## src/rtl/gin_pkg.sv

```systemverilog
// Shared definitions for the GIN multicast block: parameter defaults,
// delivery FSM states and the queued entry layout.
package gin_pkg;

   localparam int GIN_DATA_W     = 32;
   localparam int GIN_ROWS       = 6;
   localparam int GIN_COLS       = 8;
   localparam int GIN_XID_W      = 5;
   localparam int GIN_YID_W      = 3;
   localparam int GIN_FIFO_DEPTH = 4;

   typedef enum logic {
      ST_IDLE = 1'b0,
      ST_SEND = 1'b1
   } gin_state_e;

   // Queue entry as stored, tags above payload
   typedef struct packed {
      logic [GIN_YID_W-1:0] tag_y;
      logic [GIN_XID_W-1:0] tag_x;
      logic [GIN_DATA_W-1:0] data;
   } gin_entry_t;

endpackage

```

## src/rtl/gin_fifo.sv

```systemverilog
// Synchronous input queue with registered count and full/empty flags; also
// exposes the upper NW bits of the entry behind the head for lookahead.
module gin_fifo #(
   parameter int W     = 40,
   parameter int DEPTH = 4,
   parameter int NW    = 8
) (
   input  logic                   clk,
   input  logic                   rst,
   input  logic                   i_push,
   input  logic [W-1:0]           i_wdata,
   input  logic                   i_pop,
   output logic [W-1:0]           o_head,
   output logic [NW-1:0]          o_next_tag,
   output logic [$clog2(DEPTH):0] o_count,
   output logic                   o_full,
   output logic                   o_empty
);

   localparam int AW = $clog2(DEPTH);

   logic [W-1:0]  r_mem [DEPTH];
   logic [AW-1:0] r_rd_ptr;
   logic [AW-1:0] r_wr_ptr;
   logic [AW:0]   r_count;
   logic [AW-1:0] w_next_ptr;

   // NOTE: sequential state uses non-blocking assignments so every register
   // samples the pre-edge value of its neighbours.
   always_ff @(posedge clk) begin
      if (!rst) begin
         r_rd_ptr <= '0;
         r_wr_ptr <= '0;
         r_count  <= '0;
      end else begin
         if (i_push) r_wr_ptr <= r_wr_ptr + AW'(1);
         if (i_pop)  r_rd_ptr <= r_rd_ptr + AW'(1);
         case ({i_push, i_pop})
            2'b10:   r_count <= r_count + (AW+1)'(1);
            2'b01:   r_count <= r_count - (AW+1)'(1);
            default: r_count <= r_count;
         endcase
      end
   end

   // NOTE: storage is deliberately not reset; the pointers and count define
   // which slots are valid, so stale contents are never observed.
   always_ff @(posedge clk) begin
      if (i_push) r_mem[r_wr_ptr] <= i_wdata;
   end

   assign w_next_ptr = r_rd_ptr + AW'(1);
   assign o_head     = r_mem[r_rd_ptr];
   assign o_next_tag = r_mem[w_next_ptr][W-1 -: NW];
   assign o_count    = r_count;
   assign o_full     = (r_count == (AW+1)'(DEPTH));
   assign o_empty    = (r_count == '0);

endmodule

```

## src/rtl/gin_multicast.sv

```systemverilog
// GIN multicast: queues tagged payloads and delivers each to every PE whose
// scanned row/col IDs match. Optional drop counter: define GIN_DROP_CNT_EN.
module gin_multicast
   import gin_pkg::*;
#(
   parameter int DATA_W     = GIN_DATA_W,
   parameter int ROWS       = GIN_ROWS,
   parameter int COLS       = GIN_COLS,
   parameter int XID_W      = GIN_XID_W,
   parameter int YID_W      = GIN_YID_W,
   parameter int FIFO_DEPTH = GIN_FIFO_DEPTH
) (
   input  logic                   clk,
   input  logic                   rst,
   input  logic                   gin_valid,
   output logic                   gin_ready,
   input  logic [DATA_W-1:0]      gin_data,
   input  logic [XID_W-1:0]       tag_x,
   input  logic [YID_W-1:0]       tag_y,
   input  logic                   set_xid,
   input  logic [XID_W-1:0]       xid_scan_in,
   output logic [XID_W-1:0]       xid_scan_out,
   input  logic                   set_yid,
   input  logic [YID_W-1:0]       yid_scan_in,
   output logic [YID_W-1:0]       yid_scan_out,
   input  logic [ROWS*COLS-1:0]   pe_ready,
   output logic [ROWS*COLS-1:0]   pe_valid,
   output logic [DATA_W-1:0]      pe_data,
   output logic                   busy,
   output logic                   dropped
`ifdef GIN_DROP_CNT_EN
   ,output logic [15:0]           drop_cnt
`endif
);

   localparam int NPE     = ROWS * COLS;
   localparam int TAG_W   = YID_W + XID_W;
   localparam int ENTRY_W = TAG_W + DATA_W;
   localparam int CNT_W   = $clog2(FIFO_DEPTH) + 1;

   logic [YID_W-1:0] r_row_id [ROWS];
   logic [XID_W-1:0] r_col_id [NPE];
   gin_state_e       r_state, w_state_nxt;
   logic [NPE-1:0]   r_pending, w_pending_nxt, w_remaining;
   logic [NPE-1:0]   w_head_mask, w_next_mask;

   logic [ENTRY_W-1:0] w_head;
   logic [TAG_W-1:0]   w_next_tag;
   logic [CNT_W-1:0]   w_count;
   logic               w_full, w_empty, w_push, w_pop;
   logic [DATA_W-1:0]  w_head_data;
   logic [XID_W-1:0]   w_head_x, w_next_x;
   logic [YID_W-1:0]   w_head_y, w_next_y;

   assign w_push = gin_valid && !w_full;

   gin_fifo #(
      .W     (ENTRY_W),
      .DEPTH (FIFO_DEPTH),
      .NW    (TAG_W)
   ) u_fifo (
      .clk        (clk),
      .rst        (rst),
      .i_push     (w_push),
      .i_wdata    ({tag_y, tag_x, gin_data}),
      .i_pop      (w_pop),
      .o_head     (w_head),
      .o_next_tag (w_next_tag),
      .o_count    (w_count),
      .o_full     (w_full),
      .o_empty    (w_empty)
   );

   assign w_head_data = w_head[DATA_W-1:0];
   assign w_head_x    = w_head[DATA_W +: XID_W];
   assign w_head_y    = w_head[DATA_W+XID_W +: YID_W];
   assign w_next_x    = w_next_tag[XID_W-1:0];
   assign w_next_y    = w_next_tag[TAG_W-1 -: YID_W];

   // An all-ones row or column ID takes the PE out of every match
   always_comb begin
      w_head_mask = '0;
      w_next_mask = '0;
      for (int r = 0; r < ROWS; r++) begin
         for (int c = 0; c < COLS; c++) begin
            if ((r_row_id[r] != '1) && (r_col_id[r*COLS+c] != '1)) begin
               w_head_mask[r*COLS+c] = (r_row_id[r] == w_head_y) && (r_col_id[r*COLS+c] == w_head_x);
               w_next_mask[r*COLS+c] = (r_row_id[r] == w_next_y) && (r_col_id[r*COLS+c] == w_next_x);
            end
         end
      end
   end

   always_ff @(posedge clk) begin
      if (!rst) begin
         for (int r = 0; r < ROWS; r++) r_row_id[r] <= '1;
         for (int i = 0; i < NPE; i++)  r_col_id[i] <= '1;
      end else begin
         if (set_yid && !busy) begin
            r_row_id[0] <= yid_scan_in;
            for (int r = 1; r < ROWS; r++) r_row_id[r] <= r_row_id[r-1];
         end
         if (set_xid && !busy) begin
            r_col_id[0] <= xid_scan_in;
            for (int i = 1; i < NPE; i++) r_col_id[i] <= r_col_id[i-1];
         end
      end
   end

   // NOTE: every always_comb output gets a default first so no path can
   // leave it unassigned and infer a latch.
   always_comb begin
      w_state_nxt   = r_state;
      w_pending_nxt = r_pending;
      w_pop         = 1'b0;
      w_remaining   = r_pending & ~pe_ready;
      case (r_state)
         ST_IDLE: begin
            if (!w_empty) begin
               w_state_nxt   = ST_SEND;
               w_pending_nxt = w_head_mask;
            end
         end
         ST_SEND: begin
            if (w_remaining == '0) begin
               w_pop = 1'b1;
               // A lone entry always returns to IDLE, even with a same-cycle push
               if (w_count >= CNT_W'(2)) begin
                  w_pending_nxt = w_next_mask;
               end else begin
                  w_state_nxt   = ST_IDLE;
                  w_pending_nxt = '0;
               end
            end else begin
               w_pending_nxt = w_remaining;
            end
         end
      endcase
   end

   always_ff @(posedge clk) begin
      if (!rst) begin
         r_state   <= ST_IDLE;
         r_pending <= '0;
      end else begin
         r_state   <= w_state_nxt;
         r_pending <= w_pending_nxt;
      end
   end

   assign gin_ready    = !w_full;
   assign pe_valid     = (r_state == ST_SEND) ? r_pending : '0;
   assign pe_data      = (r_state == ST_SEND) ? w_head_data : '0;
   assign busy         = !w_empty || (r_state == ST_SEND);
   assign dropped      = (r_state == ST_SEND) && (r_pending == '0);
   assign xid_scan_out = r_col_id[NPE-1];
   assign yid_scan_out = r_row_id[ROWS-1];

`ifdef GIN_DROP_CNT_EN
   logic [15:0] r_drop_cnt;

   always_ff @(posedge clk) begin
      if (!rst) begin
         r_drop_cnt <= '0;
      end else if (dropped && (r_drop_cnt != 16'hFFFF)) begin
         r_drop_cnt <= r_drop_cnt + 16'd1;
      end
   end

   assign drop_cnt = r_drop_cnt;
`endif

endmodule

```

## config.mk

```make
export PLATFORM = ihp-sg13g2
export DESIGN_NAME = gin_multicast
export DESIGN_NICKNAME = d
export VERILOG_FILES = /design/src/rtl/gin_pkg.sv /design/src/rtl/gin_fifo.sv /design/src/rtl/gin_multicast.sv
export SDC_FILE = /design/constraint.sdc
export NUM_CORES = 1
export LEC_CHECK = 0
export BUFFER_PORTS_ARGS = -buffer_cell sg13g2_buf_2
export CORE_MARGIN = 20
export CORE_UTILIZATION = 45
export DETAILED_ROUTE_END_ITERATION = 8
export HOLD_SLACK_MARGIN = 0.05
export PLACE_DENSITY = 0.65
export SETUP_SLACK_MARGIN = 0.05
export SLEW_MARGIN = 20
export SYNTH_ARGS = -nofsm -noshare
export SYNTH_HDL_FRONTEND = slang
export SYNTH_SLANG_ARGS = --single-unit
```

## constraint.sdc

```tcl
create_clock -name clk -period 1.68 [get_ports clk]
set_input_delay 0.084 -clock clk [delete_from_list [all_inputs] [get_ports clk]]
set_output_delay 0.084 -clock clk [all_outputs]
set_load 0.02 [all_outputs]
```

Word-level counts from Yosys, hierarchy flattened
Memories as Yosys holds them, arrays and structs flattened. A register that Yosys moved wholly into a read port is not among the register bits.
Index checks and enable logic that the tools add are counted.
{"block": "classes", "add_sub_neg": 4, "reduce_logical": 156, "div_mod_pow": 0, "n_eq_ne": 166, "n_mux": 174, "mul": 0, "n_bitwise": 57, "n_lt_le_gt_ge": 1, "shift": 0}
{"operator": "== test 5 bit", "count": 96}
{"operator": "2-to-1 mux 5 bit", "count": 48}
{"operator": "!= test 5 bit, second input constant", "count": 48}
{"operator": "2-to-1 mux 48 bit", "count": 4}
{"operator": "logical AND 1 bit", "count": 148}
{"operator": "2-to-1 mux 1 bit", "count": 110}
{"operator": "logical NOT 48 bit", "count": 2}
{"operator": "case mux 48 bit (2 select lines)", "count": 1}
{"operator": "OR 1 bit", "count": 54}
{"operator": "AND 48 bit", "count": 1}
{"operator": "inverter 48 bit", "count": 1}
{"operator": "== test 3 bit", "count": 12}
{"operator": "2-to-1 mux 32 bit", "count": 1}
{"operator": "2-to-1 mux 3 bit", "count": 6}
{"operator": "!= test 3 bit, second input constant", "count": 6}
{"operator": "case mux 3 bit (2 select lines)", "count": 1}
{"operator": "adder 2 x 1 -> 2 bit, second input constant", "count": 2}
{"operator": "2-to-1 mux 2 bit", "count": 2}
{"operator": "adder 3 x 1 -> 3 bit, second input constant", "count": 1}
{"operator": "== test 3 bit, second input constant", "count": 1}
{"operator": ">= comparator 3 x 2 -> 1 bit, second input constant", "count": 1}
{"operator": "logical NOT 1 bit", "count": 3}
{"operator": "logical NOT 3 bit", "count": 1}
{"operator": "subtractor 3 x 1 -> 3 bit, second input constant", "count": 1}
{"operator": "other kinds (7)", "count": 7}
{"block": "totals", "mem_bits_rw": 418, "n_memories": 3, "latchBits": 0, "wordCells": 566, "rom_bits": 0, "register_bits": 56}
{"name": "r_col_id", "words": 48, "word_bits": 5, "rd": 48, "rd_ports_with_merged_regs": 0, "write_ports": 48, "line": "gin_multicast.sv:42", "text": "logic [XID_W-1:0] r_col_id [NPE];"}
{"name": "u_fifo.r_mem", "words": 4, "word_bits": 40, "rd": 2, "rd_ports_with_merged_regs": 1, "write_ports": 1, "line": "gin_fifo.sv:22", "text": "logic [W-1:0] r_mem [DEPTH];"}
{"name": "r_row_id", "words": 6, "word_bits": 3, "rd": 6, "rd_ports_with_merged_regs": 0, "write_ports": 6, "line": "gin_multicast.sv:41", "text": "logic [YID_W-1:0] r_row_id [ROWS];"}

Logic depth before layout (Yosys ltp)
{"block": "logic_depth", "word_depth": 9, "depth_mapped": 11}

By module
Synthesis repeated with hierarchy kept, for this count alone.
{"block": "unflattened", "hier_cells": 3351, "hier_area_um2": 54974.4}
{"module": "gin_multicast", "area_per_inst_um2": 41074.3, "cells_each": 2905, "seq_area_each_um2": 15039.6, "instances": 1}
{"module": "gin_fifo", "area_per_inst_um2": 13900.1, "cells_each": 446, "seq_area_each_um2": 8279.1, "instances": 1}

Least setup slack after synthesis
Ideal clock, no wire load.
{"block": "synth_path", "path_kind": "reg2reg", "start": "register with a tool-made name", "end": "register r_pending[19]", "required_time_ns": 1.561, "n_path_buf": 4, "t_arrival_ns": 1.242, "path_slack_ns": 0.319, "stages_incl_launch_ff": 10, "period_less_slack_ns": 1.361, "cell_sequence": "dfrbpq_1 -> buf_8 -> buf_16 -> mux4_1 -> buf_8 -> xor2_1 -> or4_1 -> buf_4 -> or4_1 -> nand3_1"}
{"item": "end signal, assigned", "line": "gin_multicast.sv:147", "text": "r_pending <= w_pending_nxt;"}
{"item": "end, declared", "line": "gin_multicast.sv:44", "text": "logic [NPE-1:0] r_pending, w_pending_nxt, w_remaining;"}

Worst setup path after layout
{"block": "layout_path", "start": "input pe_ready[5]", "end": "register u_fifo.r_rd_ptr[1]"}
{"block": "layout_between", "elab_chain_len": 5}
{"item": "start, declared", "line": "gin_multicast.sv:26", "text": "input logic [ROWS*COLS-1:0] pe_ready,"}
{"item": "inverter 48 bit", "line": "gin_multicast.sv:116", "text": "w_remaining = r_pending & ~pe_ready;"}
{"item": "AND 48 bit", "line": "gin_multicast.sv:116"}
{"item": "logical NOT 48 bit", "line": "gin_multicast.sv:125", "text": "if (w_remaining == '0) begin"}
{"item": "2-to-1 mux 1 bit", "line": "gin_multicast.sv:125"}
{"item": "2-to-1 mux 1 bit", "line": "gin_multicast.sv:117", "text": "case (r_state)"}
{"item": "end signal, assigned", "line": "gin_fifo.sv:37", "text": "if (i_pop) r_rd_ptr <= r_rd_ptr + AW'(1);"}
{"item": "end, declared", "line": "gin_fifo.sv:23", "text": "logic [AW-1:0] r_rd_ptr;"}
No other way between the ends.
A chain may end at the register's enable or synchronous reset.

==> out/qor.yml <==
outcome:
  status: "finished with violations"
  violations: "fanout limit"
global_route:
  first_global_vias: 25200
  antenna_found_initial: 0
  use_metal3_pct: 17.6
  grt_use_metal4_pct: 0.165
  grt_overflow_total: 0
  metal2_usage_pct: 25.0
  grt_pass1_wl_um: 187000
  grt_max_degree: 17
  busiest_layer: "Metal2"
  track_usage_pct: 10.5
floorplanning:
  core_region_area_mm2: 0.120
  dieArea_mm2: 0.151
  taps: 0
  pin_count: 192
  start_util_pct: 45.7
  row_count: 91
  die_w_um: 389
  chipHeight_um: 389
timing:
  fin_tns_setup_ns: 0
  tightest_slew_ns: 0.350
  grt_setup_unrepaired: "no"
  skew_ns: 0.0143
  drv_fanout: 1
  timing.final.crit_share_pct: 94.7
  max_freq_mhz: 629
  finalHoldViolCount: 0
  drv_slew: 0
  slew_headroom_pct: 86.1
  setup-violations-final: 0
  min_period_ns: 1.59
setup_path:
  rr_startpoint: "r_pending[2]"
  cp_top_family: "buffers and inverters"
  ff2ff_setup_slack_ns: 0.10
  cpMaxStageDelayCell: "dlygate4sd3_1"
  end_kind: "register"
  crit_chain: "dlygate4sd3_1 -> buf_2 -> nor2b_1 -> nor4_2 -> buf_2 -> nand4_1 -> nor4_2 -> buf_8 -> buf_16 -> buf_2 -> nand3_1 -> a21oi_1"
  worstSetupStartpoint: "pe_ready[5]"
  crit_fanout: 5
  cp_num_buf_inv: 6
  cpPeakStageDelay_ns: 0.39
  crit_arrival_ns: 1.79
  critPathRequiredTime_ns: 1.88
  worstSetupStartpointType: "input port"
  path_class: "input port to register"
  cp_common_cell: "buf_2"
detailed_routing:
  drc_errors: 0
  wl_metal2_um: 62500
  finalWirelength_um: 125000
  wl_metal4_um: 4510
  drtIter0Drc: 1335
  wire_per_inst_um: 30.4
  vias_per_cell: 5.92
  dr.pass1.iters: 5
  ant_nets: 0
  vias: 24400
  wl_metal3_um: 57600
synthesis:
  synthCells: 3309
  synth_mux_area_share_pct: 8.89
  yosysTopAreaCellShare_pct: 42.5
  synth_ff_type: "dfrbpq_1"
  avgSynthCellArea_um2: 16.6
  post-synth-top-area-cell: "dfrbpq_1"
  synthXorXnorAreaFrac_pct: 13.5
  yosysSeqAreaShare_pct: 42.5
  yosys_warnings: 2
  synth_cell_types: 33
  synth_comb_area_leader: "simple AND/OR/NAND/NOR gates"
  synth_compound_area_share_pct: 5.29
  synthTopCellsByArea: "dfrbpq_1 43%, xnor2_1 11%, mux2_1 5.6%"
  synth_seq_cells: 476
  synth-simple-area-share_pct: 18.4
  syn_area_mm2: 0.0549
power:
  p_sw_w: 0.0142
  ir_drop_uv: 32100
  power.internal_w: 0.0340
  p_seq_share_pct: 39.2
  swShare_pct: 29.4
  p_clk_share_pct: 22.0
  combPwrFrac_pct: 38.8
  p_leak_nw: 3850
  p_per_area_mw_per_mm2: 735
layout:
  multi_input_area_mm2: 0.0255
  fillers: 6582
  antennaDiodeCount: 0
  fin_area_mm2: 0.0656
  regArea_mm2: 0.0233
  fin_cells: 4111
  layout.nets: 4209
  areaGrowthSynthToFinish_pct: 19.6
  utilization_pct: 54.7
  drive_gt1_share_pct: 13.4
place:
  post-place-cells: 3922
  io_buffers: 191
  dpl.hpwl_um: 97500
  placed_area_mm2: 0.0597
  gp_congestion: 0.552
clocking:
  cts_sinks: 476
  clk_latency_ns: 0.34
  htree_levels: 4
  clock-root-buffer: "buf_16"
  cts_buffers: 77
  clk_path_buf_depth: 3
  cts_tree: "built"
  cts.clk_slew.worst_paths_ns: 0.03
run:
  maxCapViolations: 0
worst_hold_path:
  min_from: "pe_ready[30]"
  hp-class: "input port to register"
repair_timing:
item | CTS | global route
pin swaps | 3 | 26
endpoints found under the setup margin | 92 | 159
hold buffers | 89 | 1
endpoints found under the hold margin | 209 | 1
setup buffers | 2 | 15
gates resized for setup | 30 | 82
flip-flops by register name (all words and copies together) (netlist names), named ones only:
| register | flops |
|---|---|
| u_fifo.r_mem | 160 |
| u_fifo.o_count | 3 |
| u_fifo.r_rd_ptr | 2 |
| r_col_id | 240 |
| r_state | 1 |
| r_row_id | 18 |
| u_fifo.r_wr_ptr | 2 |
| r_pending | 48 |
per-stage QoR:
stage	hold WS, ns	worst slack [ns]	power, W
global route	0.0827	0.0330	0.0503
CTS	0.0517	0.0540	0.0476
global placement	0.254	-0.0264	0.0364
finish	0.0843	0.0891	0.0482
detailed placement	0.257	-0.0410	0.0366
floorplan	0.186	0.319	0.0323
cell type report:
class	count	area share (%)
Clock buffer	81	5.60
Clock inverter	1	0.0166
Inverter	227	1.89
Multi-Input combinational cell	2122	38.8
Sequential cell	476	35.5
Tie cell	476	5.26
Timing Repair Buffer	728	12.8
logic make-up (layout without fill, tap and decap cells):
family,after synthesis,after routing
other cells,1,476
xor+xnor,511,511
buf+inv,710,1037
flops,476,476
simple gates,1085,1085
mux,216,216
compound gates,310,310
cells in the mapped netlist (54+ instances only):
cell type	number
buf_4	54
buf_2	95
xor2_1	87
nand2_1	212
nand4_1	98
nand3_1	224
buf_1	287
xnor2_1	424
a21oi_1	200
inv_1	227
o21ai_1	63
nor3_1	243
dfrbpq_1	476
nor2_1	87
mux2_1	168
placed cells by master, fill, tap and decap left out, types with 168 or more instances in the layout:
| cell type | count |
|---|---|
| mux2_1 | 168 |
| inv_1 | 226 |
| nor3_1 | 233 |
| tiehi | 476 |
| dfrbpq_1 | 470 |
| buf_1 | 224 |
| nand2_1 | 212 |
| xnor2_1 | 424 |
| nand3_1 | 224 |
| a21oi_1 | 200 |
| buf_2 | 279 |
layer usage:
layer / up-vias / part of all wire [%]
Metal5: - / 0.29
Metal4: 12 / 3.6
Metal3: 601 / 46
Metal2: 11200 / 50
Metal1: 12500 / -
power groups by stage:
stage          Sequential [W]  Combinational, W  Clock [W]
2_1_floorplan          0.0182            0.0141          0
3_3_place_gp           0.0189            0.0174          0
3_5_place_dp           0.0190            0.0176          0
4_1_cts                0.0189            0.0180     0.0107
5_1_grt                0.0191            0.0201     0.0111
6_report               0.0189            0.0187     0.0106
final timing paths:
| check | to | cells past startpoint |
|---|---|---|
| setup / recovery | u_fifo.r_rd_ptr[1] | 12 |
| hold / removal | r_pending[30] | 4 |
| setup reg to reg | u_fifo.r_rd_ptr[1] | 10 |
| hold reg to reg | u_fifo.r_mem[0][10] | 1 |
worst min-delay path, delay by kind of cell:
kind,cells,cell delay [ns]
AND/OR/NAND/NOR,2,0.12
buffers and inverters,1,0.08
AO/OA/AOI/OAI,1,0.08
No activity file was read; power rests on OpenSTA's default activity.
